[config.mk]
export PLATFORM = ihp-sg13g2
export DESIGN_NAME = pdm_capture_sequencer
export DESIGN_NICKNAME = d
export VERILOG_FILES = /design/src/rtl/pdm_capture_sequencer.sv
export SDC_FILE = /design/constraint.sdc
export NUM_CORES = 1
export LEC_CHECK = 0
export ABC_AREA = 1
export BUFFER_PORTS_ARGS = -buffer_cell sg13g2_buf_2
export CORE_AREA = 22 22 131 176
export CTS_CLUSTER_DIAMETER = 200
export CTS_CLUSTER_SIZE = 4
export DETAILED_ROUTE_END_ITERATION = 16
export DIE_AREA = 0 0 153 198
export PLACE_DENSITY = 0.84
export SLEW_MARGIN = 20
export SYNTH_ARGS = -nofsm -noshare
export SYNTH_HDL_FRONTEND = slang
export SYNTH_SLANG_ARGS = --single-unit
[constraint.sdc]
create_clock -name clk_i -period 1.3 [get_ports clk_i]
set_input_delay 0.065 -clock clk_i [delete_from_list [all_inputs] [get_ports clk_i]]
set_output_delay 0.065 -clock clk_i [all_outputs]
set_load 0.05 [all_outputs]
[src/rtl/pdm_capture_sequencer.sv]
// pdm_capture_sequencer: latches capture config, runs the PDM converter,
// discards warm-up samples, packs bits into per-channel words (valid/ready).
// Ports: clk_i/rst_n_i (async active-low), start_i/stop_i control,
//   dual_channel_i/channel_i/clock_divisor_i/warmup_i config,
//   conv_* converter controls, pdm_data_i/pdm_valid_i/pdm_channel_i stream,
//   word_o/word_channel_o/word_valid_o/word_ready_i output, busy_o, overrun_o.
// Option macro: PDM_SEQ_OVERRUN_HALT_EN -- an overrun halts capture (to DRAIN).
module pdm_capture_sequencer #(
    parameter int WORD_WIDTH = 16
) (
    input  logic                  clk_i,
    input  logic                  rst_n_i,
    input  logic                  start_i,
    input  logic                  stop_i,
    input  logic                  dual_channel_i,
    input  logic                  channel_i,
    input  logic [6:0]            clock_divisor_i,
    input  logic [15:0]           warmup_i,
    output logic                  conv_clk_en_o,
    output logic                  conv_dual_channel_o,
    output logic                  conv_channel_o,
    output logic [6:0]            conv_clock_divisor_o,
    input  logic                  pdm_data_i,
    input  logic                  pdm_valid_i,
    input  logic                  pdm_channel_i,
    output logic [WORD_WIDTH-1:0] word_o,
    output logic                  word_channel_o,
    output logic                  word_valid_o,
    input  logic                  word_ready_i,
    output logic                  busy_o,
    output logic                  overrun_o
);

    localparam int CW = $clog2(WORD_WIDTH);
    localparam logic [CW-1:0] LAST = CW'(WORD_WIDTH - 1);

    typedef enum logic [1:0] {
        IDLE,
        WARMUP,
        CAPTURE,
        DRAIN
    } state_t;

    state_t state_q, state_d;

    logic [15:0]                 warmup_q;
    logic [15:0]                 warm_cnt_q;
    logic [1:0][WORD_WIDTH-1:0]  sr_q;
    logic [1:0][CW-1:0]          bit_cnt_q;

    logic                  accept;
    logic                  out_free;
    logic                  shift;
    logic                  load;
    logic                  set_ovf;
    logic                  start_cap;
    logic [WORD_WIDTH-1:0] new_word;

    // Events for the non-selected channel are ignored in single mode.
    assign accept   = pdm_valid_i &&
                      (conv_dual_channel_o || (pdm_channel_i == conv_channel_o));
    // Output slot can take a word if empty or being drained this cycle.
    assign out_free = !word_valid_o || word_ready_i;
    assign new_word = {sr_q[pdm_channel_i][WORD_WIDTH-2:0], pdm_data_i};

    always_ff @(posedge clk_i or negedge rst_n_i) begin
        if (!rst_n_i) begin
            state_q <= IDLE;
        end else begin
            state_q <= state_d;
        end
    end

    always_comb begin
        state_d   = state_q;
        shift     = 1'b0;
        load      = 1'b0;
        set_ovf   = 1'b0;
        start_cap = 1'b0;
        unique case (state_q)
            IDLE: begin
                if (start_i) begin
                    start_cap = 1'b1;
                    state_d   = WARMUP;
                end
            end
            WARMUP: begin
                if (stop_i) begin
                    state_d = DRAIN;
                end else if (warm_cnt_q == warmup_q) begin
                    state_d = CAPTURE;
                end
            end
            CAPTURE: begin
                // stop takes priority; a word completing now is dropped silently
                if (stop_i) begin
                    state_d = DRAIN;
                end else if (accept) begin
                    shift = 1'b1;
                    if (bit_cnt_q[pdm_channel_i] == LAST) begin
                        if (out_free) begin
                            load = 1'b1;
                        end else begin
                            set_ovf = 1'b1;
`ifdef PDM_SEQ_OVERRUN_HALT_EN
                            state_d = DRAIN;
`else
                            state_d = CAPTURE;
`endif
                        end
                    end
                end
            end
            DRAIN: begin
                if (out_free) begin
                    state_d = IDLE;
                end
            end
            default: state_d = IDLE;
        endcase
    end

    always_ff @(posedge clk_i or negedge rst_n_i) begin
        if (!rst_n_i) begin
            conv_clk_en_o        <= 1'b0;
            conv_dual_channel_o  <= 1'b0;
            conv_channel_o       <= 1'b0;
            conv_clock_divisor_o <= '0;
            warmup_q             <= '0;
            warm_cnt_q           <= '0;
            sr_q                 <= '0;
            bit_cnt_q            <= '0;
            word_o               <= '0;
            word_channel_o       <= 1'b0;
            word_valid_o         <= 1'b0;
            busy_o               <= 1'b0;
            overrun_o            <= 1'b0;
        end else begin
            // Status outputs follow the next state so they are registered.
            conv_clk_en_o <= (state_d == WARMUP) || (state_d == CAPTURE);
            busy_o        <= (state_d != IDLE);

            if (start_cap) begin
                conv_dual_channel_o  <= dual_channel_i;
                conv_channel_o       <= channel_i;
                conv_clock_divisor_o <= clock_divisor_i;
                warmup_q             <= warmup_i;
                warm_cnt_q           <= '0;
                sr_q                 <= '0;
                bit_cnt_q            <= '0;
                overrun_o            <= 1'b0;
            end

            if (state_q == WARMUP && pdm_valid_i) begin
                warm_cnt_q <= warm_cnt_q + 16'd1;
            end

            // Counter width is log2(WORD_WIDTH), so it wraps to 0 on completion.
            if (shift) begin
                sr_q[pdm_channel_i]      <= new_word;
                bit_cnt_q[pdm_channel_i] <= bit_cnt_q[pdm_channel_i] + CW'(1);
            end

            if (load) begin
                word_o         <= new_word;
                word_channel_o <= pdm_channel_i;
                word_valid_o   <= 1'b1;
            end else if (word_ready_i) begin
                word_valid_o <= 1'b0;
            end

            if (set_ovf) begin
                overrun_o <= 1'b1;
            end
        end
    end

endmodule

==> impl_metrics.tcl, run 1 <==
set metrics [dict create \
    status "complete, but fails checks" \
    violations "max-fanout violations, negative setup slack" \
    start_kind "register" \
    overflow 0 \
    ys_ff_latch 102 \
    cp.arrival_ps 1560 \
    critPathMaxFanout 4 \
    ios 63 \
    post_drt_wl_per_cell_microns 26.21 \
    finalSetupViolCount 5 \
    die_width_microns 153 \
    design_area_sq_mm 0.01088 \
    hp-class "input pin to register" \
    ant_nets 0 \
    clockBufferDepth 2 \
    antennaDiodeCount 0 \
    netlist_area_sq_mm 0.008344 \
    via_count 4024 \
    fp.coreArea_sq_mm 0.01640 \
    syn_area_per_cell_sq_um 18.14 \
    whs_ps 33.37 \
    die_area_sq_mm 0.03029 \
    hpwl_mm 12.15 \
    nFillCells 722 \
    power_leakage_uw 0.4363 \
    root_buffer "buf_8" \
    start_util_pct 50.87 \
    path_clk_slew_ps 30 \
    rsz0062_at_grt "true" \
    cts.sinks 102 \
    crit_type "register to register" \
    layout_commonest_cell "dfrbpq_1" \
    antenna_found_initial 0 \
    wirelength_mm 17.17 \
    fmax_mhz 720.4 \
    dr.pass1.iters 4 \
    drive_gt1_share_pct 18.93 \
    die_h_microns 198 \
    cap_violations 0 \
    finalWorstSetupSlack_ps -88.21 \
    vdd_drop_max_mv 14.75 \
    cts-buffers-inserted 17 \
    place_area_sq_mm 0.009353 \
    route.detailed.drc 0 \
    clock_latency_ps 300 \
    final_cell_mix "96 x dfrbpq_1, 87 x buf_1, 69 x buf_2, 65 x o21ai_1, 65 x inv_1" \
    cp.required_ps 1480 \
    period_share_pct 106.8 \
    cts_tree "built" \
    wl_metal4_mm 1.143 \
    final_max_slew_viol_count 0 \
    hold_viol 0 \
    fanout_violations 1 \
    grt_max_degree 17 \
    drt-initial-drc-count 270 \
    powerDensity_mw_per_mm2 939.8 \
    endpoint_kind "register" \
    metal2_length_mm 9.664 \
    htreeDepth 4 \
    tightest_slew_ps 234.1 \
    portBuffers 62 \
    yosysWarnings 1 \
    fin_skew_ps 6.172 \
    core.rowCount 40 \
    fin_nets 675 \
    vias_per_cell 6.144 \
    fin_setup_tns_ps -217.9 \
    grt_pass1_vias 3731 \
    grt.total_usage_pct 7.570 \
    syn_nets 493 \
    ys_types 21 \
    relSlewSlack_pct 90.66 \
    area_delta_synth_final_pct 30.42 \
    period_needed_ps 1388 \
    seq_area_sq_mm 0.005008 \
    nWellTaps 0 \
    grt_pass1_wl_mm 25.55 \
    synth_seq_area_share_pct 59.88 \
    metal3WireLength_mm 6.361 \
    routabilityCongestion 0.5460 \
    multi_input_area_sq_mm 0.002936 \
    syn_inst 460 \
]
## repair_timing
action | in CTS | in global routing
pin swaps | 0 | 10
hold buffers | 26 | 0
setup buffers | 2 | 19
hold endpoints to repair | 27 | 0
endpoints found under the setup margin | 10 | 58
gates resized for setup | 5 | 24
## per-stage QoR
stage | power (uW) | worst slack, ps | instances | utilization (%)
finish | 10230 | -88.21 | 655 | 66.35
global route | 10580 | -185.1 | 655 | 66.35
CTS | 10150 | -6.151 | 636 | 64.91
detailed placement | 7241 | -27.93 | 576 | 57.02
global placement | 7150 | 42.38 | 575 | 56.98
floorplan | 6636 | -45.75 | 460 | -
## critical path, stage by stage, from the launching register on
cell      delay [ps]
dfrbpq_1         190
inv_2             50
nor3_2           110
nand4_1          180
nor3_2           130
nand4_1          180
nor3_2           140
buf_1            130
nand4_1          100
nand2_1           50
## kinds of logic (layout without fill, tap and decap cells)
| logic type | Yosys count | after routing | synth area share (%) |
|---|---|---|---|
| xor+xnor | 16 | 16 | 2.783 |
| buf+inv | 81 | 276 | 5.871 |
| compound gates | 106 | 106 | 11.59 |
| mux | 37 | 37 | 8.045 |
| simple gates | 118 | 118 | 11.83 |
| flops | 102 | 102 | 59.88 |
## power breakdown
| part | internal (uW) | switching, uW | total [uW] |
|---|---|---|---|
| clock | 1910 | 939 | 2850 |
| combinational | 776 | 1130 | 1900 |
| sequential | 5200 | 277 | 5480 |
## synth_stat cells, drive strengths merged
library cell | number | area, sq um
dfrbpq | 102 | 4997
o21ai | 65 | 589.7
inv | 59 | 323.0
nand2 | 52 | 381.0
a21oi | 38 | 344.7
mux2 | 37 | 671.3
nand3 | 31 | 281.2
buf | 22 | 166.9
nor2 | 16 | 116.1
xnor2 | 15 | 217.7
nand4 | 7 | 76.20
nand2b | 5 | 45.36
nor3 | 5 | 67.13
a22oi | 3 | 32.55
nor2b | 1 | 9.072
nor4 | 1 | 10.89
xor2 | 1 | 14.52
## final cells by class
type                       instances  share of cell area [%]
clock inverter                    10                  0.5002
inverter                          59                   3.018
clock buffer                      22                   7.219
sequential                       102                   46.02
timing repair buffer             185                   16.27
multi-input combinational        277                   26.98
## metal layers
layer | up-vias | share of wire, % | global-route usage, %
Metal1 | 2003 | - | -
Metal3 | 184 | 37 | 9.619
Metal2 | 1837 | 56 | 22.16
Metal5 | - | 0 | 0
Metal4 | 0 | 6.7 | 0.1526
## worst paths after layout
| kind | start | end | slack, ps | depth (start not counted) |
|---|---|---|---|---|
| worst max-delay path | warm_cnt_q[2] | warm_cnt_q[15] | -90 | 9 |
| worst min register to register | word_o[15] | word_o[15] | 300 | 2 |
| min in group asynchronous | rst_n_i | warmup_q[13] | 360 | 2 |
| worst max register to register | warm_cnt_q[2] | warm_cnt_q[15] | -90 | 9 |
| max in group asynchronous | rst_n_i | bit_cnt_q[6] | 350 | 5 |
| worst min-delay path | stop_i | state_q[1] | 30 | 3 |
## sequential cells by signal, indices dropped and copies added (netlist names)
signal	count
warm_cnt_q	16
state_q	2
conv_clk_en_o	1
conv_channel_o	1
word_channel_o	1
bit_cnt_q	8
word_o	16
sr_q	30
overrun_o	1
word_valid_o	1
warmup_q	16
busy_o	1
conv_clock_divisor_o	7
conv_dual_channel_o	1
No activity file was read; power rests on OpenSTA's default activity.
==> inputs of run 2 (changes only) <==
--- a/config.mk
+++ b/config.mk
@@ -7,12 +7,13 @@
 export LEC_CHECK = 0
 export ABC_AREA = 1
 export BUFFER_PORTS_ARGS = -buffer_cell sg13g2_buf_2
-export CORE_AREA = 22 22 131 176
+export CORE_AREA = 22 22 130 175
+export CTS_BUF_LIST = sg13g2_buf_4
 export CTS_CLUSTER_DIAMETER = 200
 export CTS_CLUSTER_SIZE = 4
 export DETAILED_ROUTE_END_ITERATION = 16
-export DIE_AREA = 0 0 153 198
-export PLACE_DENSITY = 0.84
+export DIE_AREA = 0 0 152 197
+export PLACE_DENSITY = 0.85
 export SLEW_MARGIN = 20
 export SYNTH_ARGS = -nofsm -noshare
 export SYNTH_HDL_FRONTEND = slang
==> run 2 against run 1 <==
- the flow still finishes with violations (max-fanout violations, negative setup slack)
- clock skew rose by 2.6 ps
- utilization fell by 3.4 points
- routed wire length fell by 6.9%
- cell area is 6.0% lower
- clock power is 58% lower
- die area shrank 1.2%
- via count fell by 4.4%
- non-clock buffer count down 13
- setup slack improved by 74 ps
- sequential cell count unchanged
- critical path depth did not move
==> impl_metrics.tcl, run 2 (synthesized netlist as in run 1, its figures left out) <==
set metrics [dict create \
    status "complete, but fails checks" \
    violations "max-fanout violations, negative setup slack" \
    clock_latency_ps 300 \
    die_area_sq_mm 0.02994 \
    top_layer "Metal4" \
    critPathMaxFanout 3 \
    core.rowCount 40 \
    layout_commonest_cell "dfrbpq_1" \
    die_h_microns 197 \
    rsz0062_at_grt "true" \
    route.detailed.drc 0 \
    dr.pass1.iters 4 \
    path_clk_slew_ps 50 \
    reg2reg_slack_ps -10 \
    cp.arrival_ps 1500 \
    finalSetupViolCount 1 \
    power_leakage_uw 0.4504 \
    cts_tree "built" \
    critPathCapture "warm_cnt_q[15]" \
    ant_nets 0 \
    antenna_found_initial 0 \
    cts-buffers-inserted 17 \
    wirelength_mm 15.99 \
    crit_start "warm_cnt_q[0]" \
    ios 63 \
    drive_gt1_share_pct 18.41 \
    cap_violations 0 \
    wl_metal4_microns 920 \
    root_buffer "buf_4" \
    regToRegStartpoint "warm_cnt_q[0]" \
    htreeDepth 4 \
    clockBufferDepth 2 \
    post_drt_wl_per_cell_microns 24.95 \
    via_count 3846 \
    die_width_microns 152 \
    fp.coreArea_sq_mm 0.01626 \
    tightest_slew_ps 231.7 \
    reg2reg_depth 9 \
    portBuffers 62 \
    metal2_length_mm 9.047 \
    cts.sinks 102 \
    grt_pass1_wl_mm 25.59 \
    relSlewSlack_pct 90.76 \
    vias_per_cell 6.000 \
    final_max_slew_viol_count 0 \
    fin_nets 662 \
    hpwl_mm 11.92 \
    grt_max_degree 17 \
    crit_type "register to register" \
    hp-class "input pin to register" \
    timing.rr.end "warm_cnt_q[15]" \
    metal3WireLength_mm 6.023 \
    utilization_pct 62.95 \
    vdd_drop_max_mv 10.92 \
    cp.required_ps 1490 \
    fin_setup_tns_ps -14.48 \
    largest_register_ffs 30 \
    endpoint_kind "register" \
    fanout_violations 1 \
    finalWorstSetupSlack_ps -14.48 \
    fin_skew_ps 8.810 \
    grt.total_usage_pct 7.487 \
    area_delta_synth_final_pct 22.64 \
    start_util_pct 51.33 \
    drt-initial-drc-count 241 \
    period_share_pct 101.1 \
    nWellTaps 0 \
    fmax_mhz 760.8 \
    powerDensity_mw_per_mm2 829.5 \
    regMostFlops "sr_q" \
    grt_pass1_vias 3887 \
    final_cell_mix "98 x dfrbpq_1, 74 x buf_2, 68 x inv_1, 68 x buf_1, 65 x o21ai_1" \
    overflow 0 \
    hold_viol 0 \
    routabilityCongestion 0.5429 \
    start_kind "register" \
    totalPowerFinal_uw 8489 \
    period_needed_ps 1314 \
    antennaDiodeCount 0 \
]
[run 2: cell types whose count changed in the layout (fill, tap and decap cells not counted), moves of 3 or more]
| cell | before | now |
|---|---|---|
| buf_1 | 87 | 68 |
| buf_16 | 16 | 0 |
| buf_2 | 69 | 74 |
| buf_4 | 7 | 19 |
| inv_1 | 65 | 68 |
| nor2_1 | 11 | 14 |
| nor2_2 | 5 | 2 |
[run 2: worst min-delay path by stage]
| stage | startpoint | to | slack (ps) | depth (start not counted) |
|---|---|---|---|---|
| global route | stop_i | busy_o | 20 | 3 |
| floorplan | rst_n_i | bit_cnt_q[0] | 160 | 0 |
| detailed placement | warmup_i[2] | warmup_q[2] | 250 | 3 |
| CTS | stop_i | busy_o | 10 | 3 |
| finish | stop_i | busy_o | 30 | 3 |
| global placement | warmup_i[2] | warmup_q[2] | 250 | 3 |
[run 2: through the flow]
stage / cells / setup slack [ps] / hold WS, ps / cell area (sq um)
floorplan: 460 / -45.75 / 162.0 / 8348
global placement: 570 / 58.29 / 247.4 / 9273
detailed placement: 570 / -31.27 / 246.6 / 9273
CTS: 635 / -7.378 / 13.91 / 10120
global route: 641 / -137.6 / 16.43 / 10230
finish: 641 / -14.48 / 31.21 / 10230
[run 2: cell type report]
cell class,count,area (sq um)
Sequential cell,102,5004
Inverter,59,333.9
Timing Repair Buffer,172,1651
Clock buffer,17,246.8
Fill cell,760,6024
Clock inverter,14,76.20
Multi-Input combinational cell,277,2921
[run 2: per-layer routing]
metal,track usage [%],vias up
Metal5,0,-
Metal4,0.5847,0
Metal3,9.998,140
Metal2,20.85,1732
Metal1,-,1974
[run 2: power breakdown]
part,switching (uW),internal [uW],total [uW]
registers,278,5170,5450
logic,1080,759,1840
clock network,691,511,1200
[run 2: critical path: stages (launching register included)]
cell and delay (ps):
dfrbpq_2 200, nand2_2 70, nor3_2 80, nand4_1 150, nor3_2 110, nand4_1 170, nor3_2 140, buf_1 120
nand4_1 100, nand2_1 60
[run 2: timing repair]
| action | 4_1_cts | 5_1_grt |
|---|---|---|
| endpoints found under the hold margin | 29 | 0 |
| setup buffers | 6 | 6 |
| hold buffers | 28 | 0 |
| setup endpoints to repair | 4 | 49 |
| pin swaps | 4 | 4 |
| gates resized for setup | 6 | 16 |
==> inputs of run 3 (changes only) <==
--- a/config.mk
+++ b/config.mk
@@ -7,13 +7,13 @@
 export LEC_CHECK = 0
 export ABC_AREA = 1
 export BUFFER_PORTS_ARGS = -buffer_cell sg13g2_buf_2
-export CORE_AREA = 22 22 130 175
+export CORE_AREA = 22 22 178 243
 export CTS_BUF_LIST = sg13g2_buf_4
 export CTS_CLUSTER_DIAMETER = 200
 export CTS_CLUSTER_SIZE = 4
 export DETAILED_ROUTE_END_ITERATION = 16
-export DIE_AREA = 0 0 152 197
-export PLACE_DENSITY = 0.85
+export DIE_AREA = 0 0 200 265
+export PLACE_DENSITY = 0.49
 export SLEW_MARGIN = 20
 export SYNTH_ARGS = -nofsm -noshare
 export SYNTH_HDL_FRONTEND = slang
==> run 3 against run 2 <==
- the flow still finishes with violations (max-fanout violations, negative setup slack)
- clock skew increased by 1.4 ps
- largest power group unchanged
- clock power rose by 3%
- die area grew 77%
- register-to-register slack worse by 40 ps
- total power is 0.89% higher
==> impl_metrics.tcl, run 3 (synthesized netlist as in run 1, its figures left out) <==
set metrics [dict create \
    fanout_violations 1 \
    place_area_sq_mm 0.009346 \
    antennaDiodeCount 0 \
    routabilityCongestion 0.5281 \
    swShare_pct 24.29 \
    rsz0062_at_grt "true" \
    via_count 3608 \
    grt_pass1_vias 3902 \
    cp.required_ps 1500 \
    die_area_sq_mm 0.05300 \
    portBuffers 62 \
    antenna_found_initial 0 \
    grt_max_degree 17 \
    dp_slack_ps -113.9 \
    period_needed_ps 1352 \
    cts_tree "built" \
    whs_ps 30.45 \
    cts-buffers-inserted 17 \
    drive_gt1_share_pct 19.01 \
    design_area_sq_mm 0.01030 \
    clockBufferDepth 2 \
    ios 63 \
    overflow 0 \
    die_h_microns 265 \
    grt.total_usage_pct 4.358 \
    cap_violations 0 \
    fin_skew_ps 10.17 \
    power_leakage_uw 1.532 \
    area_delta_synth_final_pct 23.48 \
    final_cell_mix "98 x dfrbpq_1, 76 x buf_2, 73 x inv_1, 66 x buf_1, 65 x o21ai_1" \
    vdd_drop_max_mv 8.734 \
    grt_pass1_wl_mm 25.53 \
    clkPwrFrac_pct 14.5 \
    finalSetupViolCount 5 \
    htreeDepth 4 \
    root_buffer "buf_4" \
    critPathMaxFanout 4 \
    cp_cell_sequence "nand2_2 > nor3_2 > nand4_1 > nor3_2 > nand4_1 > nor3_2 > nand3_1 > nand3_1 > nand2_1" \
    hpwl_mm 12.66 \
    powerDensity_mw_per_mm2 831.2 \
    seqPwrFrac_pct 63.4 \
    relSlewSlack_pct 90.88 \
    crit_slowest_cell "dfrbpq_2" \
    cp.arrival_ps 1550 \
    cts.sinks 102 \
    power.internal_uw 6482 \
    drt-initial-drc-count 138 \
    slowest_delay_ps 200 \
    fmax_mhz 739.7 \
    crit_type "register to register" \
    vias_per_cell 5.577 \
    period_share_pct 104.0 \
    route.detailed.drc 0 \
    layout_commonest_cell "dfrbpq_1" \
    post_drt_wl_per_cell_microns 25.52 \
    endpoint_kind "register" \
    nWellTaps 0 \
    crit_path_frequent_cell "nor3_2" \
    fin_nets 667 \
    path_clk_slew_ps 50 \
    hp-class "input pin to register" \
    core.rowCount 58 \
    finalWorstSetupSlack_ps -51.92 \
    largest_register_ffs 30 \
    start_util_pct 24.47 \
    wirelength_mm 16.51 \
    die_width_microns 200 \
    hold_viol 0 \
    ant_nets 0 \
    final_max_slew_viol_count 0 \
    pwr-share-comb_pct 22.2 \
    dr.pass1.iters 4 \
    violations "max-fanout violations, negative setup slack" \
    start_kind "register" \
    regMostFlops "sr_q" \
    p_switching_uw 2081 \
    status "complete, but fails checks" \
    clock_latency_ps 310 \
    tightest_slew_ps 228.7 \
    fp.coreArea_sq_mm 0.03410 \
]
run 3: changes by cell type in the layout (fill, tap and decap cells not counted), sizes merged:
cell	before	now
buf	161	168
dlygate4sd3	28	26
inv	73	74
run 3: power groups by stage:
stage | registers [uW] | logic [uW] | clock network (uW)
global placement | 5490 | 1770 | 0
detailed placement | 5520 | 1780 | 0
CTS | 5430 | 1890 | 1300
finish | 5430 | 1900 | 1240
global route | 5480 | 2090 | 1410
floorplan | 5700 | 933 | 0
run 3: repair_timing:
| item | CTS | global route |
|---|---|---|
| resized for setup | 7 | 19 |
| pin swaps | 5 | 15 |
| hold buffers | 26 | 0 |
| endpoints found under the hold margin | 27 | 0 |
| setup buffers | 9 | 7 |
| endpoints found under the setup margin | 23 | 55 |
run 3: per-layer routing:
layer | vias to the layer above | global-route usage (%) | wire length, microns
Metal1 | 1983 | - | -
Metal2 | 1588 | 11.64 | 9661
Metal3 | 37 | 6.379 | 6651
Metal4 | 0 | 0 | 197
Metal5 | - | 0 | 0
run 3: worst max-delay path, delay by kind of cell, from the launching register on:
kind / cells / cell delay, ps
simple gates: 9 / 1050
flops: 1 / 200
run 3: metrics by stage:
stage / total power (uW) / TNS [ps] / cells / utilization (%)
after global placement: 7265 / -177.7 / 574 / 27.39
final: 8564 / -136.3 / 647 / 30.22
after CTS: 8623 / -92.31 / 642 / 29.91
after detailed placement: 7299 / -884.1 / 575 / 27.41
after global routing: 8975 / -749.0 / 647 / 30.22
after floorplan: 6636 / -75.55 / 460 / -
run 3: final timing paths:
path                          startpoint        endpoint  slack, ps  depth (start not counted)
min in group asynchronous        rst_n_i    warmup_q[13]        360                          2
max                        warm_cnt_q[0]  warm_cnt_q[15]        -50                          9
min reg2reg                     sr_q[22]        sr_q[22]        300                          2
max reg2reg                warm_cnt_q[0]  warm_cnt_q[15]        -50                          9
min                          pdm_valid_i   warm_cnt_q[7]         30                          5
max in group asynchronous        rst_n_i   warm_cnt_q[3]        480                          4
run 3: area by class of cell:
| type | count | area [sq um] |
|---|---|---|
| repair buffers | 177 | 1733 |
| inverters | 59 | 323.0 |
| fillers | 2294 | 23790 |
| clock buffers | 17 | 246.8 |
| clock inverters | 15 | 81.65 |
| multi-input cells | 277 | 2916 |
| flip-flops and latches | 102 | 5004 |
